<file path="src/rtl/fifo_ctrl.sv">
// fifo_ctrl: pointer/flag controller for a register-bank FIFO (holds no data).
// Optional almost-full/almost-empty flags under `FIFO_ALMOST_FLAGS_EN.
module fifo_ctrl #(
  parameter int DEPTH  = 8,
  parameter int ADDR_W = $clog2(DEPTH)
`ifdef FIFO_ALMOST_FLAGS_EN
  ,
  parameter int ALMOST_FULL_TH  = DEPTH - 1,
  parameter int ALMOST_EMPTY_TH = 1
`endif
) (
  input  logic              clk,
  input  logic              rst_,
  input  logic              wr,
  input  logic              rd,
  output logic [DEPTH-1:0]  wr_en_vec,
  output logic [ADDR_W-1:0] rd_sel,
  output logic [ADDR_W:0]   count,
  output logic              full,
  output logic              empty,
  output logic              overflow,
  output logic              underflow
`ifdef FIFO_ALMOST_FLAGS_EN
  ,
  output logic              almost_full,
  output logic              almost_empty
`endif
);
  logic [ADDR_W-1:0] wr_ptr, rd_ptr;
  logic [ADDR_W:0]   count_nxt;
  logic              push, pop;
  // rst_ gates the enables so no entry register is written while reset is held
  assign push      = wr & ~full & rst_;
  assign pop       = rd & ~empty;
  assign rd_sel    = rd_ptr;
  assign count_nxt = count + (ADDR_W+1)'(push) - (ADDR_W+1)'(pop);
  always_comb begin
    wr_en_vec         = '0;
    wr_en_vec[wr_ptr] = push;
  end
  always_ff @(posedge clk or negedge rst_) begin
    if (!rst_) begin
      wr_ptr    <= '0;
      rd_ptr    <= '0;
      count     <= '0;
      full      <= 1'b0;
      empty     <= 1'b1;
      overflow  <= 1'b0;
      underflow <= 1'b0;
    end else begin
      wr_ptr    <= wr_ptr + ADDR_W'(push);
      rd_ptr    <= rd_ptr + ADDR_W'(pop);
      count     <= count_nxt;
      full      <= count_nxt == (ADDR_W+1)'(DEPTH);
      empty     <= count_nxt == '0;
      overflow  <= wr & full;
      underflow <= rd & empty;
    end
  end
`ifdef FIFO_ALMOST_FLAGS_EN
  always_ff @(posedge clk or negedge rst_) begin
    if (!rst_) begin
      almost_full  <= 1'b0;
      almost_empty <= 1'b1;
    end else begin
      almost_full  <= count_nxt >= (ADDR_W+1)'(ALMOST_FULL_TH);
      almost_empty <= count_nxt <= (ADDR_W+1)'(ALMOST_EMPTY_TH);
    end
  end
`endif
endmodule

</file>
<file path="config.mk">
export PLATFORM = asap7
export DESIGN_NAME = fifo_ctrl
export DESIGN_NICKNAME = d
export VERILOG_FILES = /design/src/rtl/fifo_ctrl.sv
export SDC_FILE = /design/constraint.sdc
export NUM_CORES = 1
export LEC_CHECK = 0
export BUFFER_PORTS_ARGS = -buffer_cell BUFx2_ASAP7_75t_R
export CAP_MARGIN = 20
export CORE_MARGIN = 1
export CORE_UTILIZATION = 52
export CORNER = WC
export DETAILED_ROUTE_END_ITERATION = 10
export MAX_ROUTING_LAYER = M5
export PLACE_DENSITY = 0.88
export SLEW_MARGIN = 15
export SYNTH_ARGS = -nofsm -noshare
export SYNTH_HDL_FRONTEND = slang
export SYNTH_SLANG_ARGS = --single-unit
</file>
<file path="constraint.sdc">
# times in ps, capacitances in fF
create_clock -name clk -period 520 [get_ports clk]
set_input_delay 104 -clock clk [delete_from_list [all_inputs] [get_ports clk]]
set_output_delay 104 -clock clk [all_outputs]
set_load 5 [all_outputs]
</file>
==> results of run 1 <==
-- worst max-delay path: stages, from the launching register on --
cell,delay [ps]
DFFASRHQNx1_ASAP7_75t_R,110
AND3x4_ASAP7_75t_R,60
XNOR2x2_ASAP7_75t_R,60
OR2x2_ASAP7_75t_R,38
FAx1_ASAP7_75t_R,36
XNOR2x2_ASAP7_75t_R,68
NOR2x1_ASAP7_75t_R,20
AND4x1_ASAP7_75t_R,49
-- cells by family (layout without fill, tap and decap cells) --
logic type,Yosys count,after routing
other cells,1,14
xor+xnor,9,9
simple gates,29,29
buf+inv,15,41
fa+ha+maj,1,1
compound gates,4,4
flops,14,14
-- per-layer routing --
metal,global-route usage,vias to the layer above
M7,-,-
M6,-,0
M5,0.0189,0
M4,0.0233,17
M3,0.121,50
M2,0.104,410
M1,-,297
-- where the power goes --
part           internal (uW)  total (uW)  switching (uW)
Clock                   9.65        17.5            7.81
Sequential              40.1        54.4            14.2
Combinational           38.0        83.0            44.9
Total                   87.8         155            66.9
-- final cells by class --
class	instances	area (sq um)	share of cell area
tie cells	14	0.612	0.0412
clock buffers	4	0.394	0.0265
well taps	34	0.991	0.0667
multi-input cells	43	5.23	0.352
repair buffers	23	1.68	0.113
inverters	14	0.656	0.0441
flip-flops and latches	14	5.31	0.357
-- flip-flops by register name (all words and copies together), names as in the netlist --
signal and flops:
underflow 1, full 1, overflow 1, count 4, empty 1, rd_sel 3, wr_ptr 3
-- path summary, 6_finish.rpt --
kind                       startpoint         to  cells past startpoint
setup reg to reg                 full      empty                      7
hold / removal                     rd  underflow                      2
max in group asynchronous        rst_      empty                      2
setup / recovery                 full      empty                      7
hold reg to reg             rd_sel[1]  rd_sel[1]                      2
min in group asynchronous        rst_   count[0]                      2
-- cell usage after synthesis, drive strengths merged, types with 2 or more instances --
cell type	count	area share
AND2	4	0.036
AND3	5	0.050
AND4	6	0.059
DFFASRHQN	14	0.47
INV	14	0.058
NAND2	2	0.015
NOR2	6	0.046
OR3	2	0.015
XNOR2	8	0.11
-- stage by stage --
| step | total power, uW | instance area [sq um] | hold WS (ps) |
|---|---|---|---|
| after global placement | 137 | 14.5 | 107 |
| final | 155 | 14.9 | 72.6 |
| after floorplan | 124 | 12.0 | 61.2 |
| after global routing | 160 | 14.9 | 70.9 |
| after detailed placement | 138 | 14.5 | 108 |
| after CTS | 155 | 14.9 | 72.1 |
==> impl_results.html, run 1 <==
<table>
<tr><th>Metric</th><th>Value</th></tr>
<tr><th colspan="2">Outcome</th></tr>
<tr><td>Result of the run</td><td>complete, no violations</td></tr>
<tr><th colspan="2">Setup path</th></tr>
<tr><td>Endpoint required time on the critical path</td><td>about 560 ps</td></tr>
<tr><td>Startpoint type of the worst setup path</td><td>flop</td></tr>
<tr><td>Worst setup path category</td><td>reg -&gt; reg</td></tr>
<tr><td>Worst reg2reg setup slack</td><td>approximately 55 ps</td></tr>
<tr><td>Top fanout value on the critical path</td><td>8</td></tr>
<tr><td>Crit. End Element</td><td>flop</td></tr>
<tr><td>Data arrival time of the critical path</td><td>503 ps</td></tr>
<tr><th colspan="2">Timing</th></tr>
<tr><td>Maximum achievable frequency</td><td>between 2000 and 2500 MHz</td></tr>
<tr><td>Post-route minimum period</td><td>around 470 ps</td></tr>
<tr><td>Final Hold Violating Endpoints</td><td>0</td></tr>
<tr><td>Share of the clock period used by the worst path</td><td>0.894</td></tr>
<tr><td>Min setup slack post-route</td><td>54.9 ps</td></tr>
<tr><td>Tightest slew margin relative to the limit</td><td>0.703</td></tr>
<tr><td>Actual slew at the worst max-slew pin</td><td>around 95 ps</td></tr>
<tr><td>Final setup violation count</td><td>0</td></tr>
<tr><td>Max Clock Skew</td><td>between 4 and 5 ps</td></tr>
<tr><td>Setup repair after global routing missed its margin</td><td>no</td></tr>
<tr><td>Number of pins with negative max-slew slack in the final report</td><td>0</td></tr>
<tr><td>Total negative slack for setup checks</td><td>0 ps</td></tr>
<tr><th colspan="2">GRT</th></tr>
<tr><td>Number of global-route vias before repair</td><td>747</td></tr>
<tr><td>Sum of overflow across all layers after global routing</td><td>0</td></tr>
<tr><td>Global-route wire length before repair</td><td>310 um</td></tr>
<tr><td>Global Route Usage Sum</td><td>0.0716</td></tr>
<tr><td>Pin count of the biggest net entering global routing</td><td>15</td></tr>
<tr><th colspan="2">Synthesis</th></tr>
<tr><td>Synthesized-area fraction occupied by adder cells</td><td>0.0179</td></tr>
<tr><td>Yosys warning total</td><td>1</td></tr>
<tr><td>Largest family of logic cells by synthesized area</td><td>simple AND/OR/NAND/NOR gates</td></tr>
<tr><td>Cell count after synthesis</td><td>73</td></tr>
<tr><td>Post-synthesis simple-gate area fraction</td><td>0.264</td></tr>
<tr><td>Share of the synthesized area in compound gates (AO/OA/AOI/OAI)</td><td>0.0512</td></tr>
<tr><td>Synthesis-stage register bit count</td><td>14</td></tr>
<tr><td>Avg Cell Area, Syn</td><td>approximately 0.16 sq um</td></tr>
<tr><td>Netlist Area Pre-Place</td><td>approximately 11 sq um</td></tr>
<tr><td>Main flop type after synthesis</td><td>DFFASRHQNx1_ASAP7_75t_R</td></tr>
<tr><td>Library cells used by synthesis</td><td>26</td></tr>
<tr><td>Sequential cell area fraction in the yosys report</td><td>0.466</td></tr>
<tr><td>Ys async rst share</td><td>1.00</td></tr>
<tr><td>Post-synthesis xor/xnor area fraction</td><td>0.127</td></tr>
<tr><th colspan="2">Floorplan</th></tr>
<tr><td>I/O pin cnt</td><td>23</td></tr>
<tr><td>Die X</td><td>roughly 6.7 um</td></tr>
<tr><td>Area enclosed by the die boundary</td><td>~45 sq um</td></tr>
<tr><td>Floorplan die height</td><td>6.68 um</td></tr>
<tr><td>Starting density of the core</td><td>0.534</td></tr>
<tr><td>CORE AREA</td><td>21.3 sq um</td></tr>
<tr><td>Site Rows</td><td>17</td></tr>
<tr><th colspan="2">Route</th></tr>
<tr><td>M2 layer wirelength in the final routing</td><td>approximately 60 um</td></tr>
<tr><td>Detailed-route via count</td><td>roughly 770</td></tr>
<tr><td>Top Layer Used</td><td>M5</td></tr>
<tr><td>Routed len/inst</td><td>1.29 um</td></tr>
<tr><td>M4 routed wirelength</td><td>~18 um</td></tr>
<tr><td>Number of nets with antenna violations after detailed routing</td><td>0</td></tr>
<tr><td>Routed wire length</td><td>188 um</td></tr>
<tr><td>Routed length on M3</td><td>101 um</td></tr>
<tr><td>Drt first pass iters</td><td>2</td></tr>
<tr><td>Detail-routed via count per cell</td><td>around 5.3</td></tr>
<tr><td>DRC errors left</td><td>0</td></tr>
<tr><td>Detailed router's first-iteration violation count</td><td>1</td></tr>
<tr><th colspan="2">Clock tree</th></tr>
<tr><td>Buffers from clock root to sink, at most</td><td>2</td></tr>
<tr><td>Postcts setup bufs</td><td>0</td></tr>
<tr><td>Register clock-pin slew on the reported worst setup and hold paths</td><td>between 30 and 40 ps</td></tr>
<tr><td>Total clock buffers created by CTS</td><td>3</td></tr>
<tr><td>Number of hold-repair buffers added at the cts stage</td><td>0</td></tr>
<tr><td>Clock latency on the worst-skew pair</td><td>between 60 and 70 ps</td></tr>
<tr><td>H-tree depth</td><td>1</td></tr>
<tr><td>CTS-repair resized insts</td><td>0</td></tr>
<tr><td>Clk root buf</td><td>BUFx2_ASAP7_75t_R</td></tr>
<tr><td>Clock net sink count</td><td>14</td></tr>
<tr><td>Clock tree from TritonCTS</td><td>done</td></tr>
<tr><th colspan="2">Layout</th></tr>
<tr><td>Final cell utilization of the core</td><td>0.698</td></tr>
<tr><td>Fill count</td><td>114</td></tr>
<tr><td>Most frequent standard cell in the layout excluding fill and tap cells</td><td>BUFx2_ASAP7_75t_R</td></tr>
<tr><td>Final Instance Count excl. Fillers</td><td>roughly 150</td></tr>
<tr><td>Syn-to-layout area delta</td><td>30.6%</td></tr>
<tr><td>Share of post-route cells with drive strength above 1</td><td>0.464</td></tr>
<tr><td>Nets@finish</td><td>around 120</td></tr>
<tr><td>Commonest cells after routing, fill and taps aside</td><td>26 x BUFx2_ASAP7_75t_R, 14 x DFFASRHQNx1_ASAP7_75t_R, 14 x TIEHIx1_ASAP7_75t_R</td></tr>
<tr><td># diodes</td><td>0</td></tr>
<tr><th colspan="2">Placement</th></tr>
<tr><td>Number of buffers added on ports</td><td>22</td></tr>
<tr><td>Total half-perimeter wirelength after legalization and detailed placement</td><td>163 um</td></tr>
<tr><td># placed instances</td><td>around 140</td></tr>
<tr><td>Minimum setup slack after placement</td><td>26.9 ps</td></tr>
<tr><td>RD Place Congestion</td><td>0.535</td></tr>
<tr><th colspan="2">Pwr</th></tr>
<tr><td>Power density of the placed cells</td><td>between 10,000 and 15,000 nW/um^2</td></tr>
<tr><td>Pleak</td><td>0.141 uW</td></tr>
<tr><td>Max VDD drop</td><td>approximately 0.0036 V</td></tr>
<tr><th colspan="2">Job</th></tr>
<tr><td>Total of max-cap violations</td><td>0</td></tr>
<tr><th colspan="2">Min path</th></tr>
<tr><td>Worst min-delay path category</td><td>in -&gt; reg</td></tr>
</table>
Note: power is estimated with default switching activity, not from simulation.
==> inputs of run 2 (changes only) <==
Settings changed: CORE_MARGIN 1 to 2.
==> run 2 against run 1 <==
Wire length rose by 29%. Utilization rose by 4.1 points. Die area rose by 69%. Setup slack got worse by 6.0 ps. Worst hold slack got worse by 0.82 ps. Via count rose by 5.9%. Power fell by 2.0%. Clock-buffer cell count fell by 1. Critical path depth did not move. Sequential share of layout area rose by 0.57 points. Clock power fell by 30%. Sequential power rose by 1%. Critical endpoint unchanged. Largest cell class unchanged. Highest routed layer unchanged.
==> impl_results.html, run 2 (same netlist as run 1, synthesis figures left out) <==
<table>
<tr><th>Metric</th><th>Value</th></tr>
<tr><th colspan="2">Outcome</th></tr>
<tr><td>Result of the run</td><td>complete, no violations</td></tr>
<tr><th colspan="2">Pwr</th></tr>
<tr><td>Power density of the placed cells</td><td>10,400 nW/um^2</td></tr>
<tr><td>Pleak</td><td>0.138 uW</td></tr>
<tr><td>Max VDD drop</td><td>about 0.0039 V</td></tr>
<tr><th colspan="2">Layout</th></tr>
<tr><td>Commonest cells after routing, fill and taps aside</td><td>26 x BUFx2_ASAP7_75t_R, 14 x DFFASRHQNx1_ASAP7_75t_R, 14 x TIEHIx1_ASAP7_75t_R</td></tr>
<tr><td>Syn-to-layout area delta</td><td>28.6%</td></tr>
<tr><td>Share of post-route cells with drive strength above 1</td><td>0.459</td></tr>
<tr><td>Flip-flop count of the largest register, all copies and words added</td><td>4</td></tr>
<tr><td>Nets@finish</td><td>~120</td></tr>
<tr><td>Register with the most flip-flops</td><td>count</td></tr>
<tr><td># diodes</td><td>0</td></tr>
<tr><td>Final cell utilization of the core</td><td>0.738</td></tr>
<tr><td>Most frequent standard cell in the layout excluding fill and tap cells</td><td>BUFx2_ASAP7_75t_R</td></tr>
<tr><td>Fill count</td><td>102</td></tr>
<tr><th colspan="2">Placement</th></tr>
<tr><td>Number of buffers added on ports</td><td>22</td></tr>
<tr><td>RD Place Congestion</td><td>around 0.54</td></tr>
<tr><td>Total half-perimeter wirelength after legalization and detailed placement</td><td>206 um</td></tr>
<tr><th colspan="2">Job</th></tr>
<tr><td>Total of max-cap violations</td><td>0</td></tr>
<tr><th colspan="2">Clock tree</th></tr>
<tr><td>Total clock buffers created by CTS</td><td>3</td></tr>
<tr><td>Clock net sink count</td><td>14</td></tr>
<tr><td>Number of hold-repair buffers added at the cts stage</td><td>0</td></tr>
<tr><td>Postcts setup bufs</td><td>0</td></tr>
<tr><td>CTS-repair resized insts</td><td>0</td></tr>
<tr><td>Clk root buf</td><td>BUFx2_ASAP7_75t_R</td></tr>
<tr><td>Clock tree from TritonCTS</td><td>done</td></tr>
<tr><td>Register clock-pin slew on the reported worst setup and hold paths</td><td>37 ps</td></tr>
<tr><td>H-tree depth</td><td>1</td></tr>
<tr><td>Clock latency on the worst-skew pair</td><td>slightly above 60 ps</td></tr>
<tr><td>Buffers from clock root to sink, at most</td><td>2</td></tr>
<tr><th colspan="2">GRT</th></tr>
<tr><td>Sum of overflow across all layers after global routing</td><td>0</td></tr>
<tr><td>Global-route wire length before repair</td><td>between 300 and 400 um</td></tr>
<tr><td>Pin count of the biggest net entering global routing</td><td>15</td></tr>
<tr><td>Number of global-route vias before repair</td><td>around 770</td></tr>
<tr><td>Global Route Usage Sum</td><td>0.0533</td></tr>
<tr><th colspan="2">Setup path</th></tr>
<tr><td>Worst reg2reg setup slack</td><td>about 50 ps</td></tr>
<tr><td>Number of cells on the worst reg-to-reg path</td><td>7</td></tr>
<tr><td>Startpoint type of the worst setup path</td><td>flop</td></tr>
<tr><td>Top fanout value on the critical path</td><td>8</td></tr>
<tr><td>Worst setup path category</td><td>reg -&gt; reg</td></tr>
<tr><td>Data arrival time of the critical path</td><td>510 ps</td></tr>
<tr><td>Endpoint required time on the critical path</td><td>roughly 560 ps</td></tr>
<tr><td>Crit. End Element</td><td>flop</td></tr>
<tr><td>Worst flop-to-flop path endpoint</td><td>empty</td></tr>
<tr><td>Beginning of the worst register-to-register path</td><td>full</td></tr>
<tr><th colspan="2">Route</th></tr>
<tr><td>Routed length on M3</td><td>about 120 um</td></tr>
<tr><td>Drt first pass iters</td><td>2</td></tr>
<tr><td>DRC errors left</td><td>0</td></tr>
<tr><td>Top Layer Used</td><td>M5</td></tr>
<tr><td>Number of nets with antenna violations after detailed routing</td><td>0</td></tr>
<tr><td>Detailed-route via count</td><td>a little over 800</td></tr>
<tr><td>M2 layer wirelength in the final routing</td><td>around 74 um</td></tr>
<tr><td>M4 routed wirelength</td><td>~31 um</td></tr>
<tr><td>Detail-routed via count per cell</td><td>between 5 and 6</td></tr>
<tr><td>Routed len/inst</td><td>1.69 um</td></tr>
<tr><td>Routed wire length</td><td>between 200 and 250 um</td></tr>
<tr><td>Detailed router's first-iteration violation count</td><td>23</td></tr>
<tr><th colspan="2">Min path</th></tr>
<tr><td>Capture endpoint of the worst hold path</td><td>underflow</td></tr>
<tr><td>Number of instances on the worst hold path</td><td>2</td></tr>
<tr><td>Worst min-delay path category</td><td>in -&gt; reg</td></tr>
<tr><td>Hold path startpoint</td><td>rd</td></tr>
<tr><th colspan="2">Floorplan</th></tr>
<tr><td>Area enclosed by the die boundary</td><td>75.3 sq um</td></tr>
<tr><td>Floorplan die height</td><td>~8.7 um</td></tr>
<tr><td>I/O pin cnt</td><td>23</td></tr>
<tr><td>CORE AREA</td><td>roughly 20 sq um</td></tr>
<tr><td>Starting density of the core</td><td>0.574</td></tr>
<tr><td>Die X</td><td>between 8 and 9 um</td></tr>
<tr><td>Site Rows</td><td>16</td></tr>
<tr><th colspan="2">Timing</th></tr>
<tr><td>Tightest slew margin relative to the limit</td><td>0.698</td></tr>
<tr><td>Actual slew at the worst max-slew pin</td><td>between 90 and 100 ps</td></tr>
<tr><td>Maximum achievable frequency</td><td>2120 MHz</td></tr>
<tr><td>Number of pins with negative max-slew slack in the final report</td><td>0</td></tr>
<tr><td>Post-route minimum period</td><td>about 470 ps</td></tr>
<tr><td>Final Hold Violating Endpoints</td><td>0</td></tr>
<tr><td>Total negative slack for setup checks</td><td>0 ps</td></tr>
<tr><td>Share of the clock period used by the worst path</td><td>0.906</td></tr>
<tr><td>Final setup violation count</td><td>0</td></tr>
<tr><td>Max Clock Skew</td><td>4.28 ps</td></tr>
<tr><td>Setup repair after global routing missed its margin</td><td>no</td></tr>
</table>
run 2: changes by cell type in the layout (fill, tap and decap cells not counted):
cell	delta
BUFx8_ASAP7_75t_R	-1
run 2: worst max path at each step:
| stage | startpoint | end | cells past startpoint |
|---|---|---|---|
| floorplan | full | empty | 7 |
| global placement | rst_ | empty | 8 |
| detailed placement | rst_ | empty | 8 |
| CTS | full | wr_en_vec[3] | 4 |
| global route | full | wr_en_vec[3] | 4 |
| finish | full | empty | 7 |
run 2: through the flow:
step | area (sq um) | cells | hold slack (ps) | setup slack [ps] | power, uW
after floorplan | 12.0 | 86 | 61.2 | 71.2 | 124
after global placement | 14.4 | 140 | 106 | 34.9 | 138
after detailed placement | 14.4 | 140 | 116 | 27.3 | 140
after CTS | 14.6 | 143 | 71.6 | 49.0 | 152
after global routing | 14.6 | 143 | 66.9 | 32.5 | 157
final | 14.6 | 143 | 71.8 | 48.9 | 152
run 2: metal layers:
layer,track usage,vias to the layer above
M7,-,-
M4,0.0218,20
M2,0.0744,430
M3,0.0840,73
M5,0.0199,0
M6,-,0
M1,-,297
run 2: power by group:
group	switching [uW]	total (uW)	internal [uW]
clock network	7.64	12.3	4.64
logic	46.3	84.4	38.0
registers	14.8	55.0	40.2
run 2: worst max-delay path, stage by stage, from the launching register on:
cell and delay (ps):
DFFASRHQNx1_ASAP7_75t_R 111, AND3x4_ASAP7_75t_R 60, XNOR2x2_ASAP7_75t_R 60, OR2x2_ASAP7_75t_R 39, FAx1_ASAP7_75t_R 37, XNOR2x2_ASAP7_75t_R 69, NOR2x1_ASAP7_75t_R 21, AND4x1_ASAP7_75t_R 49
run 2: area by class of cell:
cell class                      count  area [sq um]  area share
Clock buffer                        3         0.219      0.0149
Inverter                           14         0.656      0.0448
Multi-Input combinational cell     43          5.23       0.358
Sequential cell                    14          5.31       0.363
Tap cell                           32         0.933      0.0637
Tie cell                           14         0.612      0.0418
Timing Repair Buffer               23          1.68       0.115
==> inputs of run 3 (changes only) <==
Settings changed: ABC_AREA from default to 1, CORE_UTILIZATION 52 to 53, PLACE_DENSITY 0.88 to 0.89.
==> run 3 against run 2 <==
Cell count rose by 15%. Wire length fell by 5.0%. Cell area rose by 13%. Sequential power fell by 5.8%. Via count rose by 0.61%. Worst hold slack got worse by 2.2 ps. Critical path type is now reg -> out.
==> impl_results.html, run 3 <==
<table>
<tr><th>Metric</th><th>Value</th></tr>
<tr><th colspan="2">Synthesis</th></tr>
<tr><td>Cell taking the most area after synthesis</td><td>DFFASRHQNx1_ASAP7_75t_R</td></tr>
<tr><td>Netlist Area Pre-Place</td><td>between 10 and 15 sq um</td></tr>
<tr><td>Cell count after synthesis</td><td>85</td></tr>
<tr><td>Synthesis-stage register bit count</td><td>14</td></tr>
<tr><td>Sequential cell area fraction in the yosys report</td><td>0.424</td></tr>
<tr><td>Library cells used by synthesis</td><td>19</td></tr>
<tr><td>Ys async rst share</td><td>1.00</td></tr>
<tr><td>Yosys warning total</td><td>1</td></tr>
<tr><td>Leading cell types by total area after synthesis</td><td>DFFASRHQNx1_ASAP7_75t_R 42%, XOR2x2_ASAP7_75t_R 7.7%, NAND2x2_ASAP7_75t_R 5.8%</td></tr>
<tr><td>Most common cell in the netlist</td><td>INVx1_ASAP7_75t_R</td></tr>
<tr><td>Main flop type after synthesis</td><td>DFFASRHQNx1_ASAP7_75t_R</td></tr>
<tr><td>Ranking of synthesized cells by instance count</td><td>15 x INVx1_ASAP7_75t_R, 14 x DFFASRHQNx1_ASAP7_75t_R, 8 x NOR2x1_ASAP7_75t_R, 7 x AND3x1_ASAP7_75t_R</td></tr>
<tr><td>Avg Cell Area, Syn</td><td>around 0.15 sq um</td></tr>
<tr><td>Portion of synthesized cell area occupied by the leading cell type</td><td>0.424</td></tr>
<tr><th colspan="2">Route</th></tr>
<tr><td>DRC errors left</td><td>0</td></tr>
<tr><td>Number of nets with antenna violations after detailed routing</td><td>0</td></tr>
<tr><td>Detailed router's first-iteration violation count</td><td>16</td></tr>
<tr><td>Routed wire length</td><td>230 um</td></tr>
<tr><td>Detailed-route via count</td><td>825</td></tr>
<tr><td>Drt first pass iters</td><td>3</td></tr>
<tr><td>Detail-routed via count per cell</td><td>around 5.0</td></tr>
<tr><td>Routed len/inst</td><td>1.40 um</td></tr>
<tr><th colspan="2">Placement</th></tr>
<tr><td>Total half-perimeter wirelength after legalization and detailed placement</td><td>195 um</td></tr>
<tr><td># placed instances</td><td>roughly 160</td></tr>
<tr><td>Placed Area</td><td>~16 sq um</td></tr>
<tr><td>Number of buffers added on ports</td><td>22</td></tr>
<tr><td>RD Place Congestion</td><td>roughly 0.6</td></tr>
<tr><th colspan="2">Timing</th></tr>
<tr><td>Setup repair after global routing missed its margin</td><td>no</td></tr>
<tr><td>Max Clock Skew</td><td>5.65 ps</td></tr>
<tr><td>Actual slew at the worst max-slew pin</td><td>107 ps</td></tr>
<tr><td>Tightest slew margin relative to the limit</td><td>0.666</td></tr>
<tr><td>Share of the clock period used by the worst path</td><td>0.954</td></tr>
<tr><td>Final Hold Violating Endpoints</td><td>0</td></tr>
<tr><td>Final setup violation count</td><td>0</td></tr>
<tr><td>Number of pins with negative max-slew slack in the final report</td><td>0</td></tr>
<tr><td>Post-route minimum period</td><td>~500 ps</td></tr>
<tr><td>Total negative slack for setup checks</td><td>0 ps</td></tr>
<tr><td>Maximum achievable frequency</td><td>about 2000 MHz</td></tr>
<tr><th colspan="2">Setup path</th></tr>
<tr><td>Number of cells on the worst reg-to-reg path</td><td>9</td></tr>
<tr><td>Data arrival time of the critical path</td><td>392 ps</td></tr>
<tr><td>Worst setup path category</td><td>reg -&gt; out</td></tr>
<tr><td>Crit. End Element</td><td>output port</td></tr>
<tr><td>Startpoint type of the worst setup path</td><td>flop</td></tr>
<tr><td>Top fanout value on the critical path</td><td>4</td></tr>
<tr><td>Endpoint required time on the critical path</td><td>416 ps</td></tr>
<tr><th colspan="2">Layout</th></tr>
<tr><td>Commonest cells after routing, fill and taps aside</td><td>31 x BUFx2_ASAP7_75t_R, 15 x INVx1_ASAP7_75t_R, 14 x DFFASRHQNx1_ASAP7_75t_R, 14 x TIEHIx1_ASAP7_75t_R, 8 x NOR2x1_ASAP7_75t_R</td></tr>
<tr><td>Share of post-route cells with drive strength above 1</td><td>0.423</td></tr>
<tr><td>Most frequent standard cell in the layout excluding fill and tap cells</td><td>BUFx2_ASAP7_75t_R</td></tr>
<tr><td>Final Instance Count excl. Fillers</td><td>around 160</td></tr>
<tr><td>Register with the most flip-flops</td><td>count</td></tr>
<tr><td>Flip-flop count of the largest register, all copies and words added</td><td>4</td></tr>
<tr><td>Syn-to-layout area delta</td><td>32.4%</td></tr>
<tr><td>Area of all placed cells without fillers</td><td>approximately 17 sq um</td></tr>
<tr><td>Nets@finish</td><td>136</td></tr>
<tr><td># diodes</td><td>0</td></tr>
<tr><th colspan="2">Outcome</th></tr>
<tr><td>Result of the run</td><td>complete, no violations</td></tr>
<tr><th colspan="2">Clock tree</th></tr>
<tr><td>Clock tree from TritonCTS</td><td>done</td></tr>
<tr><td>Register clock-pin slew on the reported worst setup and hold paths</td><td>just over 40 ps</td></tr>
<tr><td>Buffers from clock root to sink, at most</td><td>2</td></tr>
<tr><td>Clock latency on the worst-skew pair</td><td>about 63 ps</td></tr>
<tr><td>Clock net sink count</td><td>14</td></tr>
<tr><td>Total clock buffers created by CTS</td><td>3</td></tr>
<tr><td>H-tree depth</td><td>1</td></tr>
<tr><td>Clk root buf</td><td>BUFx2_ASAP7_75t_R</td></tr>
<tr><th colspan="2">GRT</th></tr>
<tr><td>Global Route Usage Sum</td><td>0.0505</td></tr>
<tr><td>Busiest layer in global routing</td><td>M3</td></tr>
<tr><td>Global-route wire length before repair</td><td>about 390 um</td></tr>
<tr><td>Sum of overflow across all layers after global routing</td><td>0</td></tr>
<tr><td>GR Util M4</td><td>0.0172</td></tr>
<tr><td>M3 usage</td><td>0.0850</td></tr>
<tr><td>Pin count of the biggest net entering global routing</td><td>15</td></tr>
<tr><td>Number of global-route vias before repair</td><td>between 800 and 900</td></tr>
<tr><td>M2 track utilization from global routing</td><td>0.0675</td></tr>
<tr><th colspan="2">Min path</th></tr>
<tr><td>Number of instances on the worst hold path</td><td>2</td></tr>
<tr><td>Worst min-delay path category</td><td>in -&gt; reg</td></tr>
<tr><th colspan="2">Floorplan</th></tr>
<tr><td>CORE AREA</td><td>about 22 sq um</td></tr>
<tr><td>Area enclosed by the die boundary</td><td>a little under 80 sq um</td></tr>
<tr><td>Site Rows</td><td>17</td></tr>
<tr><td>I/O pin cnt</td><td>23</td></tr>
<tr><td>Floorplan die height</td><td>a little under 9 um</td></tr>
<tr><td>Starting density of the core</td><td>0.567</td></tr>
<tr><td>Die X</td><td>between 8 and 9 um</td></tr>
<tr><th colspan="2">Pwr</th></tr>
<tr><td>Max VDD drop</td><td>~0.005 V</td></tr>
<tr><td>Power density of the placed cells</td><td>9950 nW/um^2</td></tr>
<tr><td>Pleak</td><td>between 0.15 and 0.2 uW</td></tr>
<tr><th colspan="2">Job</th></tr>
<tr><td>Total of max-cap violations</td><td>0</td></tr>
</table>
run 3: final timing paths:
path | from | end | slack [ps]
worst max-delay path | full | wr_en_vec[7] | 24
worst min register to register | count[3] | full | 110
max in group asynchronous | rst_ | empty | 383
min in group asynchronous | rst_ | overflow | 73
worst min-delay path | rd | underflow | 70
worst max register to register | empty | full | 41
run 3: area by class of cell:
class | instances | area [sq um]
Clock buffer | 4 | 0.394
Fill cell | 108 | 5.50
Inverter | 18 | 0.831
Multi-Input combinational cell | 52 | 6.39
Sequential cell | 14 | 5.31
Tap cell | 34 | 0.991
Tie cell | 14 | 0.612
Timing Repair Buffer | 28 | 2.04
run 3: per-stage QoR:
| step | worst slack (ps) | hold WS, ps | utilization | total power (uW) |
|---|---|---|---|---|
| 2_1_floorplan | 19.4 | 61.2 | - | 127 |
| 3_3_place_gp | 28.9 | 110 | 0.727 | 145 |
| 3_5_place_dp | 15.6 | 111 | 0.727 | 147 |
| 4_1_cts | 15.3 | 69.5 | 0.748 | 165 |
| 5_1_grt | 5.46 | 67.2 | 0.751 | 172 |
| 6_report | 23.9 | 69.6 | 0.751 | 165 |
run 3: cells by family (layout without fill, tap and decap cells):
family | count (synthesis) | after routing | synth area share
AND/OR/NAND/NOR | 38 | 38 | 0.347
AO/OA/AOI/OAI | 7 | 7 | 0.0653
adder cells (fa/ha/maj) | 1 | 1 | 0.0163
other | 1 | 14 | 0.00350
buffers and inverters | 18 | 50 | 0.0664
flip-flops | 14 | 14 | 0.424
XOR/XNOR | 6 | 6 | 0.0769
run 3: power breakdown:
part / leakage [uW] / total, uW / internal, uW / switching (uW)
clock: 0.00613 / 17.6 / 9.65 / 7.97
sequential: 0.0323 / 51.8 / 40.0 / 11.8
combinational: 0.118 / 95.3 / 36.5 / 58.6
run 3: critical path, stage by stage (launching register included):
cell and delay [ps]:
DFFASRHQNx1_ASAP7_75t_R 109, NAND3x1_ASAP7_75t_R 41, BUFx2_ASAP7_75t_R 50, NOR2x2_ASAP7_75t_R 31, NAND2x2_ASAP7_75t_R 30, NOR2x1_ASAP7_75t_R 19
BUFx2_ASAP7_75t_R 47
run 3: layer usage:
layer / routed length, um / vias to the layer above
M6: 0 / 0
M1: - / 327
M7: 0 / -
M2: 77 / 446
M4: 19 / 15
M5: 14 / 0
M3: 118 / 37
run 3: repair_timing:
item	in CTS	in global routing
endpoints found under the hold margin	0	0
hold buffers	0	0
cloned	0	0
setup endpoints to repair	2	2
pin swaps	0	0
resized for setup	0	1
setup buffers	1	0
